Note: the PDK is modified. The flow below ran on ASAP7 with modified .lib files, in which the cells' delays, pin capacitances and power were randomly rescaled. The results are therefore not those of the original ASAP7. The other PDK files (.lef, .gds, wire RC) are unchanged.

### config.mk
export PLATFORM = asap7
export DESIGN_NAME = mux4_scanner_flat
export DESIGN_NICKNAME = d
export VERILOG_FILES = /design/src/rtl/mux4_scanner_pkg.sv /design/src/rtl/mux4_scanner_if.sv /design/src/rtl/mux4_scanner_settle_timer.sv /design/src/rtl/mux4_scanner.sv /design/src/flat_wrapper.sv
export SDC_FILE = /design/constraint.sdc
export NUM_CORES = 1
export LEC_CHECK = 0
export BUFFER_PORTS_ARGS = -buffer_cell BUFx2_ASAP7_75t_R
export CORE_MARGIN = 1
export CORE_UTILIZATION = 41
export CORNER = TC
export CTS_CLUSTER_DIAMETER = 40
export DETAILED_ROUTE_END_ITERATION = 6
export HOLD_SLACK_MARGIN = 10.0
export PLACE_DENSITY = 0.67
export SLEW_MARGIN = 10
export SYNTH_ARGS = -nofsm -noshare
export SYNTH_HDL_FRONTEND = slang
export SYNTH_SLANG_ARGS = --single-unit
export TC_NLDM_LIB_FILES = /design/modified/asap7sc7p5t_AO_RVT_TT_nldm_211120.lib /design/modified/asap7sc7p5t_INVBUF_RVT_TT_nldm_220122.lib /design/modified/asap7sc7p5t_OA_RVT_TT_nldm_211120.lib /design/modified/asap7sc7p5t_SIMPLE_RVT_TT_nldm_211120.lib /design/modified/asap7sc7p5t_SEQ_RVT_TT_nldm_220123.lib
### constraint.sdc
# times in ps, capacitances in fF
create_clock -name clk -period 860 [get_ports clk]
set_input_delay 172 -clock clk [delete_from_list [all_inputs] [get_ports clk]]
set_output_delay 172 -clock clk [all_outputs]
set_load 2 [all_outputs]
### src/rtl/mux4_scanner_pkg.sv
// Shared types and constants for the 4-channel mux scanner.
package mux4_scan_pkg;
  localparam int NUM_CH = 4;
  localparam int SEL_W  = 2;

  typedef enum logic {IDLE, SCAN} scan_state_t;

  typedef logic [NUM_CH-1:0] frame_t;
endpackage

### src/rtl/mux4_scanner_if.sv
// Downstream frame channel of the scanner.
// Handshake: a frame transfers on any rising edge where frame_valid & frame_ready;
// once raised, frame_valid and frame stay stable until that transfer happens.
interface mux4_scanner_if;
  import mux4_scan_pkg::*;

  frame_t frame;
  logic   frame_valid;
  logic   frame_ready;

  modport master (output frame, output frame_valid, input frame_ready);
  modport slave  (input frame, input frame_valid, output frame_ready);
endinterface

### src/rtl/mux4_scanner_settle_timer.sv
// Settle timer: tick pulses on the last of every SETTLE_CYCLES enabled cycles.
module settle_timer #(
  parameter int SETTLE_CYCLES = 2
) (
  input  logic clk,
  input  logic rst_n,
  input  logic clear,
  input  logic enable,
  output logic tick
);
  logic [3:0] cnt;

  assign tick = enable && (cnt == 4'(SETTLE_CYCLES - 1));

  always_ff @(posedge clk or negedge rst_n) begin
    if (!rst_n) begin
      cnt <= '0;
    end else if (clear || tick) begin
      cnt <= '0;
    end else if (enable) begin
      cnt <= cnt + 4'd1;
    end
  end
endmodule

### src/rtl/mux4_scanner.sv
// Steps sel through the mux channels, samples z_in after each settle period,
// and hands completed 4-bit frames downstream through a one-frame buffer.
module mux4_scanner
  import mux4_scan_pkg::*;
#(
  parameter int SETTLE_CYCLES = 2
) (
  input  logic               clk,
  input  logic               rst_n,
  input  logic               start,
  input  logic               continuous,
  input  logic               z_in,
  output logic [SEL_W-1:0]   sel,
  output logic               busy,
  output logic               overrun,
  output scan_state_t        state,
  mux4_scanner_if.master     frame_bus
);
  scan_state_t      state_d;
  logic [SEL_W-1:0] sel_d;
  frame_t           shreg, shreg_d, assembled;
  frame_t           frame_r, frame_d;
  logic             valid_r, valid_d;
  logic             overrun_d;
  logic             tick;

  settle_timer #(.SETTLE_CYCLES(SETTLE_CYCLES)) u_timer (
    .clk    (clk),
    .rst_n  (rst_n),
    .clear  (state == IDLE),
    .enable (state == SCAN),
    .tick   (tick)
  );

  always_comb begin
    state_d   = state;
    sel_d     = sel;
    shreg_d   = shreg;
    frame_d   = frame_r;
    valid_d   = valid_r;
    overrun_d = overrun;
    assembled = shreg;
    assembled[sel] = z_in;

    if (valid_r && frame_bus.frame_ready) valid_d = 1'b0;

    case (state)
      IDLE: begin
        if (start) begin
          state_d   = SCAN;
          sel_d     = '0;
          shreg_d   = '0;
          overrun_d = 1'b0;
        end
      end
      SCAN: begin
        if (tick) begin
          shreg_d = assembled;
          sel_d   = sel + 1'b1;
          if (sel == SEL_W'(NUM_CH - 1)) begin
            shreg_d = '0;
            sel_d   = '0;
            // A buffer being drained on this same edge counts as free.
            if (!valid_r || frame_bus.frame_ready) begin
              frame_d = assembled;
              valid_d = 1'b1;
            end else begin
              overrun_d = 1'b1;
            end
            if (!continuous) state_d = IDLE;
          end
        end
      end
      default: state_d = IDLE;
    endcase
  end

  always_ff @(posedge clk or negedge rst_n) begin
    if (!rst_n) begin
      state   <= IDLE;
      sel     <= '0;
      shreg   <= '0;
      frame_r <= '0;
      valid_r <= 1'b0;
      overrun <= 1'b0;
    end else begin
      state   <= state_d;
      sel     <= sel_d;
      shreg   <= shreg_d;
      frame_r <= frame_d;
      valid_r <= valid_d;
      overrun <= overrun_d;
    end
  end

  assign busy                  = (state != IDLE);
  assign frame_bus.frame       = frame_r;
  assign frame_bus.frame_valid = valid_r;
endmodule

### src/flat_wrapper.sv
// flat-port wrapper written by rule: the top's interface ports become plain ports
module mux4_scanner_flat import mux4_scan_pkg::*;
#(
  parameter int SETTLE_CYCLES = 2
)
  (clk, rst_n, start, continuous, z_in, sel, busy, overrun, state, frame_bus_frame, frame_bus_frame_valid, frame_bus_frame_ready);
  mux4_scanner_if frame_bus_i ();
  input  logic clk;
  input  logic rst_n;
  input  logic start;
  input  logic continuous;
  input  logic z_in;
  output logic [SEL_W-1:0] sel;
  output logic busy;
  output logic overrun;
  output scan_state_t state;
  output wire logic [$bits(frame_bus_i.frame)-1:0] frame_bus_frame;
  output wire logic [$bits(frame_bus_i.frame_valid)-1:0] frame_bus_frame_valid;
  input wire logic [$bits(frame_bus_i.frame_ready)-1:0] frame_bus_frame_ready;
  assign frame_bus_frame = frame_bus_i.frame;
  assign frame_bus_frame_valid = frame_bus_i.frame_valid;
  assign frame_bus_i.frame_ready = frame_bus_frame_ready;
  mux4_scanner #(.SETTLE_CYCLES(SETTLE_CYCLES)) u_core (.clk(clk), .rst_n(rst_n), .start(start), .continuous(continuous), .z_in(z_in), .sel(sel), .busy(busy), .overrun(overrun), .state(state), .frame_bus(frame_bus_i));
endmodule
### asap7_excerpts/config.mk
# Excerpt of asap7/config.mk
# A value set with ?= is a default, which the design's own settings replace.
export DONT_USE_CELLS          = *x1p*_ASAP7* *xp*_ASAP7*
export DONT_USE_CELLS          += SDF* ICG*
export IO_PLACER_H             ?= M4
export IO_PLACER_V             ?= M5
export PLACE_DENSITY ?= 0.60
export MIN_ROUTING_LAYER       ?= M2
export MIN_CLK_ROUTING_LAYER   ?= M4
export MAX_ROUTING_LAYER       ?= M7
### asap7_excerpts/tech.lef
# Excerpt of asap7/lef/asap7_tech_1x_201209.lef
LAYER M2
  TYPE ROUTING ;
  DIRECTION HORIZONTAL ;
  WIDTH 0.018 ;
  PITCH 0.045 0.036 ;
END M2
LAYER M3
  TYPE ROUTING ;
  DIRECTION VERTICAL ;
  PITCH 0.036 ;
  WIDTH 0.018 ;
END M3
LAYER M4
  TYPE ROUTING ;
  DIRECTION HORIZONTAL ;
  PITCH 0.048 ;
  WIDTH 0.024 ;
END M4
LAYER M5
  TYPE ROUTING ;
  DIRECTION VERTICAL ;
  PITCH 0.048 ;
  WIDTH 0.024 ;
END M5
LAYER M6
  TYPE ROUTING ;
  DIRECTION HORIZONTAL ;
  PITCH 0.064 ;
  WIDTH 0.032 ;
END M6
LAYER M7
  TYPE ROUTING ;
  DIRECTION VERTICAL ;
  PITCH 0.064 ;
  WIDTH 0.032 ;
  TYPE ROUTING ;
  DIRECTION VERTICAL ;
END M7
# Excerpt of asap7/lef/asap7sc7p5t_28_R_1x_220121a.lef
SITE asap7sc7p5t
  CLASS CORE ;
  SIZE 0.054 BY 0.270 ;
END asap7sc7p5t
### asap7_excerpts/setRC.tcl
# Excerpt of asap7/setRC.tcl
# Resistance in kohm and capacitance in fF, per um of wire. Final timing uses extracted values instead.
set_layer_rc -layer M2 -resistance 4.62311E-02 -capacitance 1.84542E-01
set_layer_rc -layer M3 -resistance 3.63251E-02 -capacitance 1.53955E-01
set_layer_rc -layer M4 -resistance 2.03083E-02 -capacitance 1.89434E-01
set_layer_rc -layer M5 -resistance 1.93005E-02 -capacitance 1.71593E-01
set_layer_rc -layer M6 -resistance 1.18619E-02 -capacitance 1.76146E-01
set_layer_rc -layer M7 -resistance 1.25311E-02 -capacitance 1.47030E-01
set_wire_rc -signal -resistance 3.23151E-02 -capacitance 1.73323E-01
set_wire_rc -clock -resistance 5.13971E-02 -capacitance 1.44549E-01
### asap7_excerpts/modified/cells.lib
/* modified .lib: these are not the original PDK's values */
/* An excerpt, not the whole library; the values are the modified ones that the flow read. It holds,
   for a selection of cell families, the type with the most instances after synthesis of run 1. Some
   cells of the worst setup path after synthesis of run 1 are included. Some of that path's arcs
   have their delay table, with only the index points near the path's slews and loads. The other
   tables are samples, cut to their first index points. Units and nominal conditions, the same in
   each file, are given once. Other cells, attributes and tables are omitted. */
/* /design/modified/asap7sc7p5t_AO_RVT_TT_nldm_211120.lib (modified) */
library (asap7sc7p5t_AO_RVT_TT_nldm_211120) {
  delay_model : table_lookup;
  capacitive_load_unit (1,ff);
  leakage_power_unit : "1pW";
  time_unit : "1ps";
  voltage_unit : "1V";
  nom_voltage : 0.7;
  lu_table_template (delay_template_7x7_x1) {
    variable_1 : input_net_transition;
    variable_2 : total_output_net_capacitance;
  }
  cell (AOI22x1_ASAP7_75t_R) {
    area : 0.1458;
    leakage_power () {
      value : 88.171;
    }
    pin (Y) {
      direction : output;
      function : "(!A1 * !B1) + (!A1 * !B2) + (!A2 * !B1) + (!A2 * !B2)";
      max_capacitance : 46.08;
      timing () {
        related_pin : "A1";
        timing_sense : negative_unate;
        timing_type : combinational;
        cell_rise (delay_template_7x7_x1) {
          index_1 ("5, 10");
          index_2 ("0.72, 1.44");
          values ( \
            "14.6516, 18.1971", \
            "16.5645, 20.0238" \
          );
        }
      }
    }
    pin (A1) {
      direction : input;
      capacitance : 0.974838;
      rise_capacitance : 0.974838;
      fall_capacitance : 0.958858;
    }
    pin (A2) {
      direction : input;
      capacitance : 1.09698;
      rise_capacitance : 1.09692;
      fall_capacitance : 1.09698;
    }
    pin (B1) {
      direction : input;
      capacitance : 0.889484;
      rise_capacitance : 0.889484;
      fall_capacitance : 0.888626;
    }
    pin (B2) {
      direction : input;
      capacitance : 1.02043;
      rise_capacitance : 1.00768;
      fall_capacitance : 1.02043;
    }
  }
}
/* /design/modified/asap7sc7p5t_INVBUF_RVT_TT_nldm_220122.lib (modified) */
library (asap7sc7p5t_INVBUF_RVT_TT_nldm_211120) {
  lu_table_template (delay_template_7x7_x1) {
    variable_1 : input_net_transition;
    variable_2 : total_output_net_capacitance;
  }
  power_lut_template (power_template_7x7_x1) {
    variable_1 : input_transition_time;
    variable_2 : total_output_net_capacitance;
  }
  cell (BUFx2_ASAP7_75t_R) {
    area : 0.0729;
    leakage_power () {
      value : 73.67;
    }
    pin (Y) {
      direction : output;
      function : "A";
      max_capacitance : 92.16;
      timing () {
        related_pin : "A";
        timing_sense : positive_unate;
        timing_type : combinational;
        cell_rise (delay_template_7x7_x1) {
          index_1 ("40, 80");
          index_2 ("1.44, 2.88");
          values ( \
            "35.9178, 40.352", \
            "45.4681, 50.0344" \
          );
        }
      }
    }
    pin (A) {
      direction : input;
      capacitance : 0.534279;
      rise_capacitance : 0.534279;
      fall_capacitance : 0.53423;
    }
  }
  cell (BUFx6f_ASAP7_75t_R) {
    area : 0.1458;
    pin (Y) {
      direction : output;
      function : "A";
      max_capacitance : 184.32;
      timing () {
        related_pin : "A";
        timing_sense : positive_unate;
        timing_type : combinational;
        cell_fall (delay_template_7x7_x1) {
          index_1 ("20, 40");
          index_2 ("5.76, 11.52");
          values ( \
            "30.5226, 35.4207", \
            "38.483, 43.5513" \
          );
        }
      }
    }
    pin (A) {
      direction : input;
      capacitance : 1.20287;
      rise_capacitance : 1.20169;
      fall_capacitance : 1.20287;
    }
  }
  cell (INVx1_ASAP7_75t_R) {
    area : 0.04374;
    leakage_power () {
      value : 47.5777;
    }
    pin (Y) {
      direction : output;
      function : "!A";
      max_capacitance : 46.08;
      timing () {
        related_pin : "A";
        timing_sense : negative_unate;
        timing_type : combinational;
        cell_rise (delay_template_7x7_x1) {
          index_1 ("10, 20");
          index_2 ("5.76, 11.52");
          values ( \
            "29.6001, 52.9847", \
            "33.4312, 56.6931" \
          );
        }
      }
      internal_power () {
        related_pin : "A";
        rise_power (power_template_7x7_x1) {
          index_1 ("5, 10");
          index_2 ("0.72, 1.44, 2.88");
          values ( \
            "0.122792, 0.126005, 0.128175", \
            "0.117399, 0.12043, 0.121359" \
          );
        }
      }
    }
    pin (A) {
      direction : input;
      capacitance : 0.694319;
      rise_capacitance : 0.694319;
      fall_capacitance : 0.694005;
    }
  }
}
/* /design/modified/asap7sc7p5t_OA_RVT_TT_nldm_211120.lib (modified) */
library (asap7sc7p5t_OA_RVT_TT_nldm_211120) {
  lu_table_template (delay_template_7x7_x1) {
    variable_1 : input_net_transition;
    variable_2 : total_output_net_capacitance;
  }
  power_lut_template (power_template_7x7_x1) {
    variable_1 : input_transition_time;
    variable_2 : total_output_net_capacitance;
  }
  cell (OAI21x1_ASAP7_75t_R) {
    area : 0.11664;
    leakage_power () {
      value : 117.671;
    }
    pin (Y) {
      direction : output;
      function : "(!A1 * !A2) + (!B)";
      max_capacitance : 46.08;
      timing () {
        related_pin : "A1";
        timing_sense : negative_unate;
        timing_type : combinational;
        cell_rise (delay_template_7x7_x1) {
          index_1 ("5, 10");
          index_2 ("0.72, 1.44, 2.88");
          values ( \
            "15.4974, 19.7721, 28.2558", \
            "17.7729, 22.0905, 30.6278" \
          );
        }
      }
      internal_power () {
        related_pin : "B";
        when : "(!A1 * A2)";
        rise_power (power_template_7x7_x1) {
          index_1 ("5, 10");
          index_2 ("0.72, 1.44, 2.88");
          values ( \
            "0.248212, 0.250878, 0.255161", \
            "0.240982, 0.24581, 0.247565" \
          );
        }
      }
    }
    pin (A1) {
      direction : input;
      capacitance : 1.05678;
      rise_capacitance : 1.05678;
      fall_capacitance : 1.0422;
    }
    pin (A2) {
      direction : input;
      capacitance : 0.904872;
      rise_capacitance : 0.904872;
      fall_capacitance : 0.904801;
    }
    pin (B) {
      direction : input;
      capacitance : 1.18816;
      rise_capacitance : 1.18612;
      fall_capacitance : 1.18816;
    }
  }
}
/* /design/modified/asap7sc7p5t_SIMPLE_RVT_TT_nldm_211120.lib (modified) */
library (asap7sc7p5t_SIMPLE_RVT_TT_nldm_211120) {
  lu_table_template (delay_template_7x7_x1) {
    variable_1 : input_net_transition;
    variable_2 : total_output_net_capacitance;
  }
  cell (AND3x1_ASAP7_75t_R) {
    area : 0.08748;
    leakage_power () {
      value : 83.6308;
    }
    pin (Y) {
      direction : output;
      function : "(A * B * C)";
      max_capacitance : 46.08;
      timing () {
        related_pin : "A";
        timing_sense : positive_unate;
        timing_type : combinational;
        cell_rise (delay_template_7x7_x1) {
          index_1 ("5, 10, 20");
          index_2 ("0.72, 1.44, 2.88");
          values ( \
            "21.6842, 25.4287, 31.8327", \
            "22.967, 26.7584, 33.0888", \
            "25.8044, 29.4869, 35.8796" \
          );
        }
      }
    }
    pin (A) {
      direction : input;
      capacitance : 0.483599;
      rise_capacitance : 0.483064;
      fall_capacitance : 0.483599;
    }
    pin (B) {
      direction : input;
      capacitance : 0.453472;
      rise_capacitance : 0.453472;
      fall_capacitance : 0.443703;
    }
    pin (C) {
      direction : input;
      capacitance : 0.452878;
      rise_capacitance : 0.452878;
      fall_capacitance : 0.442207;
    }
  }
  cell (NAND2x1_ASAP7_75t_R) {
    area : 0.08748;
    leakage_power () {
      value : 89.4108;
    }
    pin (Y) {
      direction : output;
      function : "(!A) + (!B)";
      max_capacitance : 46.08;
      timing () {
        related_pin : "A";
        timing_sense : negative_unate;
        timing_type : combinational;
        cell_rise (delay_template_7x7_x1) {
          index_1 ("5, 10");
          index_2 ("0.72, 1.44");
          values ( \
            "16.292, 20.9458", \
            "18.9852, 23.7918" \
          );
        }
      }
    }
    pin (A) {
      direction : input;
      capacitance : 1.109;
      rise_capacitance : 1.109;
      fall_capacitance : 1.06845;
    }
    pin (B) {
      direction : input;
      capacitance : 1.10917;
      rise_capacitance : 1.1075;
      fall_capacitance : 1.10917;
    }
  }
  cell (NOR2x1_ASAP7_75t_R) {
    area : 0.08748;
    leakage_power () {
      value : 64.009;
    }
    pin (Y) {
      direction : output;
      function : "(!A * !B)";
      max_capacitance : 46.08;
      timing () {
        related_pin : "A";
        timing_sense : negative_unate;
        timing_type : combinational;
        cell_rise (delay_template_7x7_x1) {
          index_1 ("5, 10");
          index_2 ("0.72, 1.44, 2.88");
          values ( \
            "9.11622, 11.872, 17.301", \
            "10.5931, 13.3707, 18.8279" \
          );
        }
      }
    }
    pin (A) {
      direction : input;
      capacitance : 0.901224;
      rise_capacitance : 0.867369;
      fall_capacitance : 0.901224;
    }
    pin (B) {
      direction : input;
      capacitance : 0.915462;
      rise_capacitance : 0.915462;
      fall_capacitance : 0.913239;
    }
  }
  cell (OR3x1_ASAP7_75t_R) {
    area : 0.08748;
    leakage_power () {
      value : 84.9564;
    }
    pin (Y) {
      direction : output;
      function : "(A) + (B) + (C)";
      max_capacitance : 46.08;
      timing () {
        related_pin : "A";
        timing_sense : positive_unate;
        timing_type : combinational;
        cell_rise (delay_template_7x7_x1) {
          index_1 ("5, 10, 20");
          index_2 ("0.72, 1.44");
          values ( \
            "20.6223, 25.3657", \
            "23.2196, 27.9541", \
            "27.6759, 32.4218" \
          );
        }
      }
    }
    pin (A) {
      direction : input;
      capacitance : 0.656575;
      rise_capacitance : 0.656575;
      fall_capacitance : 0.654247;
    }
    pin (B) {
      direction : input;
      capacitance : 0.613899;
      rise_capacitance : 0.601335;
      fall_capacitance : 0.613899;
    }
    pin (C) {
      direction : input;
      capacitance : 0.614216;
      rise_capacitance : 0.60048;
      fall_capacitance : 0.614216;
    }
  }
  cell (TIEHIx1_ASAP7_75t_R) {
    area : 0.04374;
    leakage_power () {
      value : 0.499795;
    }
    pin (H) {
      direction : output;
      function : "1";
    }
  }
  cell (XOR2x2_ASAP7_75t_R) {
    area : 0.16038;
    leakage_power () {
      value : 153.149;
    }
    pin (Y) {
      direction : output;
      function : "(A * !B) + (!A * B)";
      max_capacitance : 92.16;
      timing () {
        related_pin : "A";
        timing_sense : positive_unate;
        timing_type : combinational;
        when : "!B";
        cell_rise (delay_template_7x7_x1) {
          index_1 ("5, 10");
          index_2 ("1.44, 2.88");
          values ( \
            "23.0693, 26.9818", \
            "24.2774, 28.1872" \
          );
        }
      }
    }
    pin (A) {
      direction : input;
      capacitance : 0.911629;
      rise_capacitance : 0.830756;
      fall_capacitance : 0.911629;
    }
    pin (B) {
      direction : input;
      capacitance : 0.962311;
      rise_capacitance : 0.962311;
      fall_capacitance : 0.954694;
    }
  }
}
/* /design/modified/asap7sc7p5t_SEQ_RVT_TT_nldm_220123.lib (modified) */
library (asap7sc7p5t_SEQ_RVT_TT_nldm_220123) {
  lu_table_template (delay_template_7x7) {
    variable_1 : input_net_transition;
    variable_2 : total_output_net_capacitance;
  }
  power_lut_template (passive_power_template_7x1) {
    variable_1 : input_transition_time;
  }
  cell (DFFASRHQNx1_ASAP7_75t_R) {
    area : 0.37908;
    leakage_power () {
      value : 181.79;
    }
    pin (QN) {
      direction : output;
      function : "IQN";
      max_capacitance : 46.08;
      timing () {
        related_pin : "CLK";
        timing_sense : non_unate;
        timing_type : rising_edge;
        cell_fall (delay_template_7x7) {
          index_1 ("5, 10, 20");
          index_2 ("0.72, 1.44");
          values ( \
            "69.5807, 77.3169", \
            "71.857, 79.611", \
            "76.3223, 84.0785" \
          );
        }
      }
    }
    pin (CLK) {
      direction : input;
      capacitance : 0.374948;
      rise_capacitance : 0.374948;
      fall_capacitance : 0.373488;
      internal_power () {
        when : "(!D * !RESETN * !SETN * !QN)";
        rise_power (passive_power_template_7x1) {
          index_1 ("5, 10");
          values ( \
            "0.256333, 0.253544" \
          );
        }
      }
    }
    pin (D) {
      direction : input;
      capacitance : 0.45496;
      rise_capacitance : 0.45496;
      fall_capacitance : 0.452592;
    }
    pin (RESETN) {
      direction : input;
      capacitance : 0.59923;
      rise_capacitance : 0.59923;
      fall_capacitance : 0.597232;
    }
    pin (SETN) {
      direction : input;
      capacitance : 0.874355;
      rise_capacitance : 0.872564;
      fall_capacitance : 0.874355;
    }
    ff (IQN,IQNN) {
      clear : "!SETN";
      clocked_on : "CLK";
      next_state : "!D";
      preset : "!RESETN";
    }
  }
}
Results with the modified .lib:
== Use of the excerpt's cells after synthesis of run 1 ==
Instances and area
  DFFASRHQNx1: number 16, area 6.065 um^2
  INVx1: number 16, area 0.700 um^2
  OAI21x1: number 9, area 1.050 um^2
  OR3x1: number 6, area 0.525 um^2
  AND3x1: number 4, area 0.350 um^2
  BUFx2: number 4, area 0.292 um^2
  NOR2x1: number 3, area 0.262 um^2
  NAND2x1: number 2, area 0.175 um^2
  XOR2x2: number 1, area 0.160 um^2
  AOI22x1: number 1, area 0.146 um^2
  BUFx6f: number 1, area 0.146 um^2
  TIEHIx1: number 1, area 0.044 um^2
  types not in the excerpt (9): number 22, area 2.304 um^2
  total: number 86, area 12.218 um^2

== Cell delays on the worst setup path before layout of run 1 ==
OpenSTA, ideal clock, no wires.
Start of the path
  kind: flip-flop to output port
  clock arrival at the launching flip-flop: 0.0 ps
Arc by arc
  DFFASRHQNx1: timing arc CLK->QN, edge in and out rise->fall, slew at the input 0.0 ps, fanout 1, output load 1.20 fF, cell delay 72.5 ps, output arrival 72.5 ps
  BUFx6f: timing arc A->Y, edge in and out fall->fall, slew at the input 34.0 ps, fanout 9, output load 6.04 fF, cell delay 36.4 ps, output arrival 108.8 ps
  INVx1: timing arc A->Y, edge in and out fall->rise, slew at the input 16.1 ps, fanout 8, output load 6.49 fF, cell delay 34.9 ps, output arrival 143.7 ps
  BUFx2: timing arc A->Y, edge in and out rise->rise, slew at the input 60.9 ps, fanout 1, output load 2.00 fF, cell delay 42.7 ps, output arrival 186.4 ps
At the end point
  data arrival time: 186.4 ps
  data required time: 688.0 ps
  slack: 501.6 ps

Results with the modified .lib:
==> impl_metrics.tcl, run 1 <==
set metrics [dict create \
    cts-hold-fix-buffers 0 \
    cpPeakStageDelay_ps 125 \
    clockBufferDepth 2 \
    ys_seq_elements 16 \
    hold_class "reg2reg" \
    fp.dieH_microns 7.46 \
    worst-path-max-fanout 9 \
    period_share 0.533 \
    drive_gt1_frac 0.287 \
    drt_pass1_iterations 1 \
    cp-end-kind "output port" \
    r2r_slack_ps 460 \
    hold_viol 0 \
    critical_path_arrival_ps 286 \
    clockRootBuffer "BUFx2" \
    globalRoute.busiestLayer "M2" \
    routedWlPerCell_microns 1.28 \
    syn_to_final_growth_pct 22.0 \
    die_area_sq_um 55.6 \
    first_global_vias 796 \
    dp_hpwl_microns 152 \
    rsz0062_at_grt "false" \
    leakage_nw 6.68 \
    drc 0 \
    synthCells 86 \
    drv_cap 0 \
    path_class "reg2out" \
    power_density_mw_per_mm2 6600 \
    worst_pin_slew_ps 121 \
    startpoint_type "flop" \
    cts-htree-levels 1 \
    detail-route-antenna-nets 0 \
    whs_endpoint "u_core.shreg[0]" \
    setup_viol 0 \
    skew_ps 3.52 \
    use_m3 0.0873 \
    synth_cell_types 21 \
    rows 19 \
    cp_slowest_cell "DFFASRHQNx1" \
    worstReg2RegEnd "u_core.overrun" \
    clk_pin_slew_worst_paths_ps 32 \
    ys_seq_area_frac 0.496 \
    gr-usage-m4 0.0123 \
    drt-total-wl_microns 196 \
    yosysWarnings 1 \
    core_region_area_sq_um 27.7 \
    layout_common_cells "BUFx2 (18), INVx1 (17), DFFASRHQNx1 (16), TIEHIx1 (16), OAI21x1 (9)" \
    place.gp.congestion 0.460 \
    viasPerCell 5.55 \
    fmaxAchievable_mhz 2180 \
    ir_drop_uv 2060 \
    die_width_microns 7.46 \
    grt_usage 0.0455 \
    start_util 0.441 \
    grt_max_degree 17 \
    synth_area_sq_um 12.2 \
    regToRegStartpoint "u_core.sel[1]" \
    place_inst 149 \
    final_util 0.538 \
    instances_no_fill 153 \
    period_minus_slack_ps 458 \
    critPathRequiredTime_ps 688 \
    cts_buffers 3 \
    nets 122 \
    use_m2 0.0960 \
    cts_tree "built" \
    postSynthAreaPerCell_sq_um 0.142 \
    cts_setup_buffers 0 \
    ctsResizeCount 0 \
    slew_headroom 0.623 \
    hold_path_depth 1 \
    vias 849 \
    mostFrequentLayoutCell "BUFx2" \
    status "finished, final reports clean" \
    hold_start "u_core.shreg[0]" \
    grt.overflow.total 0 \
    ioPinCount 16 \
    path_cells "INVx1, BUFx2" \
    clk_latency_ps 56 \
    grt_pass1_wl_microns 335 \
    maxSlewViolCount 0 \
    io_buffers 15 \
    r2r_cells 4 \
    antennaDiodeCount 0 \
    setup_tns_ps 0 \
    cts.sinks 16 \
    drtIter0Drc 0 \
]
worst max-delay path by stage:
stage | from | endpoint | slack (ps) | depth (start not counted)
2_1_floorplan | u_core.busy | state | 502 | 3
3_3_place_gp | u_core.busy | busy | 472 | 2
3_5_place_dp | u_core.sel[1] | u_core.overrun | 469 | 4
4_1_cts | u_core.busy | busy | 399 | 2
5_1_grt | u_core.busy | busy | 390 | 2
6_report | u_core.busy | busy | 402 | 2
cells by family after synthesis:
| kind of cell | after synthesis | synth area share |
|---|---|---|
| XOR/XNOR | 1 | 0.0131 |
| AO/OA/AOI/OAI | 21 | 0.193 |
| flip-flops | 16 | 0.496 |
| buffers and inverters | 21 | 0.0931 |
| AND/OR/NAND/NOR | 26 | 0.200 |
| other | 1 | 0.00358 |
per-layer routing:
| metal | wire, microns | share of wire |
|---|---|---|
| M7 | 0 | 0 |
| M6 | 0 | 0 |
| M5 | 15 | 0.077 |
| M4 | 9 | 0.046 |
| M3 | 93 | 0.47 |
| M2 | 78 | 0.40 |
worst max-delay path, delay by kind of cell (launching register included):
kind / cells / cell delay (ps)
flops: 1 / 125
buf+inv: 2 / 104
registers in the layout, indices dropped and copies added, names as in the netlist:
name and flops:
u_core.frame_bus.frame 4, u_core.overrun 1, u_core.u_timer.cnt 4, u_core.sel 2, u_core.busy 1, u_core.shreg 3, u_core.frame_bus.frame_valid 1
where the power goes:
group | leakage (nW) | total (mW) | switching [mW] | internal [mW]
Combinational | 4.86 | 0.0471 | 0.0244 | 0.0226
Clock | 0.134 | 0.0109 | 0.00604 | 0.00483
Sequential | 1.69 | 0.0404 | 0.0109 | 0.0295
Total | 6.68 | 0.0983 | 0.0414 | 0.0570
synth_stat cells (all sizes together):
cell	number	area (sq um)
OA22	1	0.146
OAI21	9	1.05
OR2	1	0.0875
OR3	6	0.525
AOI21	1	0.117
NOR2	3	0.262
OR4	3	0.321
XOR2	1	0.160
OR5	4	0.467
AND3	4	0.350
AO21	1	0.0875
INV	16	0.700
OA21	8	0.816
NAND2	2	0.175
DFFASRHQN	16	6.07
AND2	3	0.262
BUF	5	0.437
AOI22	1	0.146
TIEHI	1	0.0437
cell type report:
| type | count | area, sq um |
|---|---|---|
| tap | 38 | 1.11 |
| clock buffer | 3 | 0.219 |
| sequential | 16 | 6.07 |
| inverter | 16 | 0.700 |
| multi-input combinational | 48 | 4.97 |
| fill | 176 | 12.8 |
| clock inverter | 1 | 0.0437 |
| tie | 16 | 0.700 |
| timing repair buffer | 15 | 1.09 |
per-stage QoR:
| stage | area [sq um] | setup slack [ps] | total power, mW | hold WS, ps |
|---|---|---|---|---|
| 6_report | 14.9 | 402 | 0.0983 | 77.5 |
| 3_3_place_gp | 14.6 | 472 | 0.0880 | 77.4 |
| 5_1_grt | 14.9 | 390 | 0.103 | 80.0 |
| 3_5_place_dp | 14.6 | 469 | 0.0886 | 78.9 |
| 2_1_floorplan | 12.9 | 502 | 0.0805 | 75.2 |
| 4_1_cts | 14.9 | 399 | 0.0991 | 77.4 |
Power figures use the tool's default switching activity.
==> inputs of run 2 (changes only) <==
clock period = 450 ps   (was 860 ps; I/O delays follow)
Results with the modified .lib:
==> run 2 against run 1 <==
Effect of this change:
- global-route usage increased by 0.27 points
- wire length increased by 3.6%
- count of clock-buffer cells in the layout unchanged
- worst hold slack got worse by 47 ps
- clock skew about the same
- final cell count increased by 0.65%
- largest power group unchanged
==> impl_metrics.tcl, run 2 (synthesis results as in run 1) <==
set metrics [dict create \
    r2r_cells 4 \
    io_buffers 15 \
    r2r_slack_ps 66 \
    top_layer "M5" \
    hold_viol 0 \
    cp-startpoint "u_core.busy" \
    cp-end-kind "flop" \
    start_util 0.441 \
    vias 842 \
    core_region_area_sq_um 27.7 \
    antennaDiodeCount 0 \
    regToRegStartpoint "u_core.busy" \
    leakage_nw 6.77 \
    fp.dieH_microns 7.46 \
    place_inst 151 \
    instances_no_fill 154 \
    syn_to_final_growth_pct 23.0 \
    grt_max_degree 17 \
    power_uw 194 \
    ir_drop_uv 5470 \
    cts_tree "built" \
    clockRootBuffer "BUFx2" \
    design_area_sq_um 15.0 \
    drt-total-wl_microns 203 \
    power_density_mw_per_mm2 12900 \
    dp_hpwl_microns 168 \
    maxSlewViolCount 0 \
    hold_class "in2async" \
    nets 124 \
    cts_buffers 3 \
    cp_common_cell "OR3x1" \
    cpPeakStageDelay_ps 124 \
    cpLargestDelayFamily "simple AND/OR/NAND/NOR gates" \
    status "finished, final reports clean" \
    path_class "reg2reg" \
    routedWlPerCell_microns 1.32 \
    cp_slowest_cell "DFFASRHQNx1" \
    dr_wl_m3_microns 102 \
    setup_tns_ps 0 \
    setup_viol 0 \
    fmaxAchievable_mhz 2610 \
    layout_common_cells "BUFx2 (18), INVx1 (16), DFFASRHQNx1 (16), TIEHIx1 (16), OAI21x1 (9)" \
    worstReg2RegEnd "u_core.overrun" \
    startpoint_type "flop" \
    placed_area_sq_um 14.8 \
    period_minus_slack_ps 384 \
    place.gp.congestion 0.458 \
    cts-hold-fix-buffers 0 \
    die_area_sq_um 55.6 \
    rows 19 \
    ctsResizeCount 0 \
    die_width_microns 7.46 \
    worst-path-max-fanout 9 \
    critPathRequiredTime_ps 482 \
    rsz0062_at_grt "false" \
    drive_gt1_frac 0.302 \
    skew_ps 3.54 \
    detail-route-antenna-nets 0 \
    slew_headroom 0.684 \
    cts.sinks 16 \
    clockBufferDepth 2 \
    path_cells "OR3x1, OR4x2, OR3x1, AOI22x1" \
    viasPerCell 5.47 \
    period_share 0.853 \
    grt_pass1_wl_microns 351 \
    holdWs_ps 30.0 \
    drt_pass1_iterations 2 \
    ioPinCount 16 \
    m2_length_microns 71 \
    mostFrequentLayoutCell "BUFx2" \
    drtIter0Drc 22 \
    path_buf_inv 0 \
    drv_cap 0 \
    grt.overflow.total 0 \
    cts_setup_buffers 0 \
    grt_usage 0.0483 \
    critical_path_arrival_ps 416 \
    wl_m4_microns 15 \
    drc 0 \
    worst_pin_slew_ps 101 \
    first_global_vias 828 \
    clk_pin_slew_worst_paths_ps 30 \
    clk_latency_ps 54 \
    cts-htree-levels 1 \
]
[run 2: cell types whose count changed in the layout (fill, tap and decap cells not counted)]
| cell | previous run | this run |
|---|---|---|
| BUFx3 | 0 | 2 |
| INVx1 | 17 | 16 |
[run 2: metrics by stage]
stage,utilization,setup WS (ps)
2_1_floorplan,-,95.1
3_3_place_gp,0.535,75.7
3_5_place_dp,0.535,69.0
4_1_cts,0.543,65.9
5_1_grt,0.543,57.0
6_report,0.543,66.2
[run 2: worst max path at each step]
stage / cells past startpoint / endpoint / slack (ps)
after global placement: 4 / u_core.overrun / 76
after CTS: 4 / u_core.overrun / 66
after global routing: 4 / u_core.overrun / 57
final: 4 / u_core.overrun / 66
after detailed placement: 4 / u_core.overrun / 69
after floorplan: 5 / u_core.overrun / 95
[run 2: area by class of cell]
| class | instances | area [sq um] |
|---|---|---|
| fill | 176 | 12.7 |
| sequential | 16 | 6.07 |
| clock buffer | 3 | 0.219 |
| tap | 38 | 1.11 |
| inverter | 16 | 0.700 |
| multi-input combinational | 48 | 4.97 |
| tie | 16 | 0.700 |
| timing repair buffer | 17 | 1.27 |
[run 2: where the power goes]
group / switching (mW) / internal (mW) / leakage, nW / total, mW
clock: 0.0105 / 0.00884 / 0.111 / 0.0193
combinational: 0.0563 / 0.0477 / 4.97 / 0.104
sequential: 0.0136 / 0.0570 / 1.69 / 0.0706
[run 2: worst register-to-register path, delay by kind of cell, from the launching register on]
| family | cells | stage delay (ps) |
|---|---|---|
| AO/OA/AOI/OAI | 1 | 20 |
| flip-flops | 1 | 124 |
| AND/OR/NAND/NOR | 3 | 217 |
[run 2: metal layers]
metal	vias up	global-route usage
M5	0	0.0281
M1	331	-
M2	448	0.0982
M6	0	0
M7	-	0
M3	45	0.0956
M4	18	0.0152
==> inputs of run 3 (changes only) <==
CORE_ASPECT_RATIO = 0.75   (was default)
PLACE_DENSITY = default   (was 0.67)
PLACE_DENSITY_LB_ADDON = 0.12   (was default)
Results with the modified .lib:
==> run 3 against run 2 <==
Effect of this change:
- count of clock-buffer cells in the layout is the same
- global-route usage grew 0.31 points
- wire length increased by 3.4%
- setup slack lost 0.40 ps
- die area is 0.42% higher
- sequential power is 3.1% lower
- combinational power increased by 5%
- register-to-register slack about the same
- sequential share of layout area is essentially flat
- worst hold slack lost 3.8 ps
- critical endpoint unchanged
==> impl_metrics.tcl, run 3 (synthesis results as in run 1) <==
set metrics [dict create \
    status "finished, final reports clean" \
    critPathRequiredTime_ps 482 \
    power_uw 198 \
    grt_pass1_wl_microns 356 \
    leakage_nw 6.85 \
    slew_headroom 0.689 \
    place_inst 148 \
    cts_setup_buffers 0 \
    first_global_vias 827 \
    drc 0 \
    core_region_area_sq_um 28.8 \
    hold_class "in2async" \
    wl_m4_microns 20 \
    critical_path_arrival_ps 416 \
    drtIter0Drc 11 \
    clk_latency_ps 57 \
    nets 125 \
    drt_pass1_iterations 2 \
    detail-route-antenna-nets 0 \
    cts.sinks 16 \
    rows 17 \
    placed_area_sq_um 14.8 \
    dr_wl_m3_microns 99 \
    instances_no_fill 152 \
    holdWs_ps 26.3 \
    clockRootBuffer "BUFx2" \
    rsz0062_at_grt "false" \
    cts-htree-levels 1 \
    use_m2 0.108 \
    fmaxAchievable_mhz 2600 \
    layout_setup_ws_ps 65.8 \
    drive_gt1_frac 0.305 \
    worst_pin_slew_ps 99.6 \
    hold_viol 0 \
    design_area_sq_um 15.0 \
    cts_tree "built" \
    skew_ps 5.22 \
    power_density_mw_per_mm2 13200 \
    setup_viol 0 \
    cp-end-kind "flop" \
    regToRegStartpoint "u_core.busy" \
    period_share 0.854 \
    setup_tns_ps 0 \
    fp.dieH_microns 6.73 \
    cts-hold-fix-buffers 0 \
    period_minus_slack_ps 384 \
    vias 878 \
    start_util 0.425 \
    viasPerCell 5.78 \
    grt_max_degree 17 \
    place.gp.congestion 0.478 \
    ioPinCount 16 \
    mostFrequentLayoutCell "BUFx2" \
    gr-usage-m4 0.0242 \
    die_area_sq_um 55.9 \
    maxSlewViolCount 0 \
    drv_cap 0 \
    dp_hpwl_microns 164 \
    final_util 0.523 \
    syn_to_final_growth_pct 23.2 \
    worst-path-max-fanout 9 \
    n_fill_cell 163 \
    grt_usage 0.0514 \
    routedWlPerCell_microns 1.38 \
    ctsResizeCount 0 \
    ir_drop_uv 2250 \
    globalRoute.busiestLayer "M2" \
    drt-total-wl_microns 210 \
    antennaDiodeCount 0 \
    cp-startpoint "u_core.busy" \
    grt.overflow.total 0 \
    path_class "reg2reg" \
    cts_buffers 3 \
    worstReg2RegEnd "u_core.overrun" \
    clockBufferDepth 2 \
    io_buffers 15 \
    r2r_slack_ps 66 \
    r2r_cells 4 \
    use_m3 0.100 \
    clk_pin_slew_worst_paths_ps 34 \
    layout_common_cells "BUFx2 (18), INVx1 (17), DFFASRHQNx1 (16), TIEHIx1 (16), OAI21x1 (9)" \
    placement.setup.worst_slack_ps 70.8 \
    startpoint_type "flop" \
    die_width_microns 8.30 \
    m2_length_microns 75 \
]
run 3: cell count changes in the layout (fill, tap and decap cells not counted):
| cell | previous run | this run |
|---|---|---|
| INVx1 | 16 | 17 |
| BUFx3 | 2 | 3 |
run 3: area by class of cell:
cell class / count / area (sq um) / area share
Clock inverter: 1 / 0.0437 / 0.00291
Timing Repair Buffer: 18 / 1.36 / 0.0901
Tie cell: 16 / 0.700 / 0.0465
Sequential cell: 16 / 6.07 / 0.403
Clock buffer: 3 / 0.219 / 0.0145
Inverter: 16 / 0.700 / 0.0465
Multi-Input combinational cell: 48 / 4.97 / 0.330
Tap cell: 34 / 0.991 / 0.0659
run 3: critical path, stage by stage, from the launching register on:
cell,delay [ps]
DFFASRHQNx1,124
OR3x1,68
OR4x2,91
OR3x1,57
AOI22x1,20
run 3: power by group:
part,internal [mW],leakage (nW),switching (mW)
registers,0.0569,1.69,0.0115
logic,0.0498,5.03,0.0589
clock network,0.00923,0.134,0.0118
run 3: worst max-delay path by stage:
| stage | to | slack, ps | cells after the start |
|---|---|---|---|
| after floorplan | u_core.overrun | 95 | 5 |
| after global placement | u_core.overrun | 77 | 4 |
| after detailed placement | u_core.overrun | 71 | 4 |
| after CTS | u_core.overrun | 65 | 4 |
| after global routing | u_core.overrun | 55 | 4 |
| final | u_core.overrun | 66 | 4 |
run 3: routing by layer:
metal  vias to the layer above  share of wire
M1                         334              -
M2                         470           0.36
M3                          60           0.47
M4                          14          0.095
M5                           0          0.067
M6                           0              0
M7                           -              0
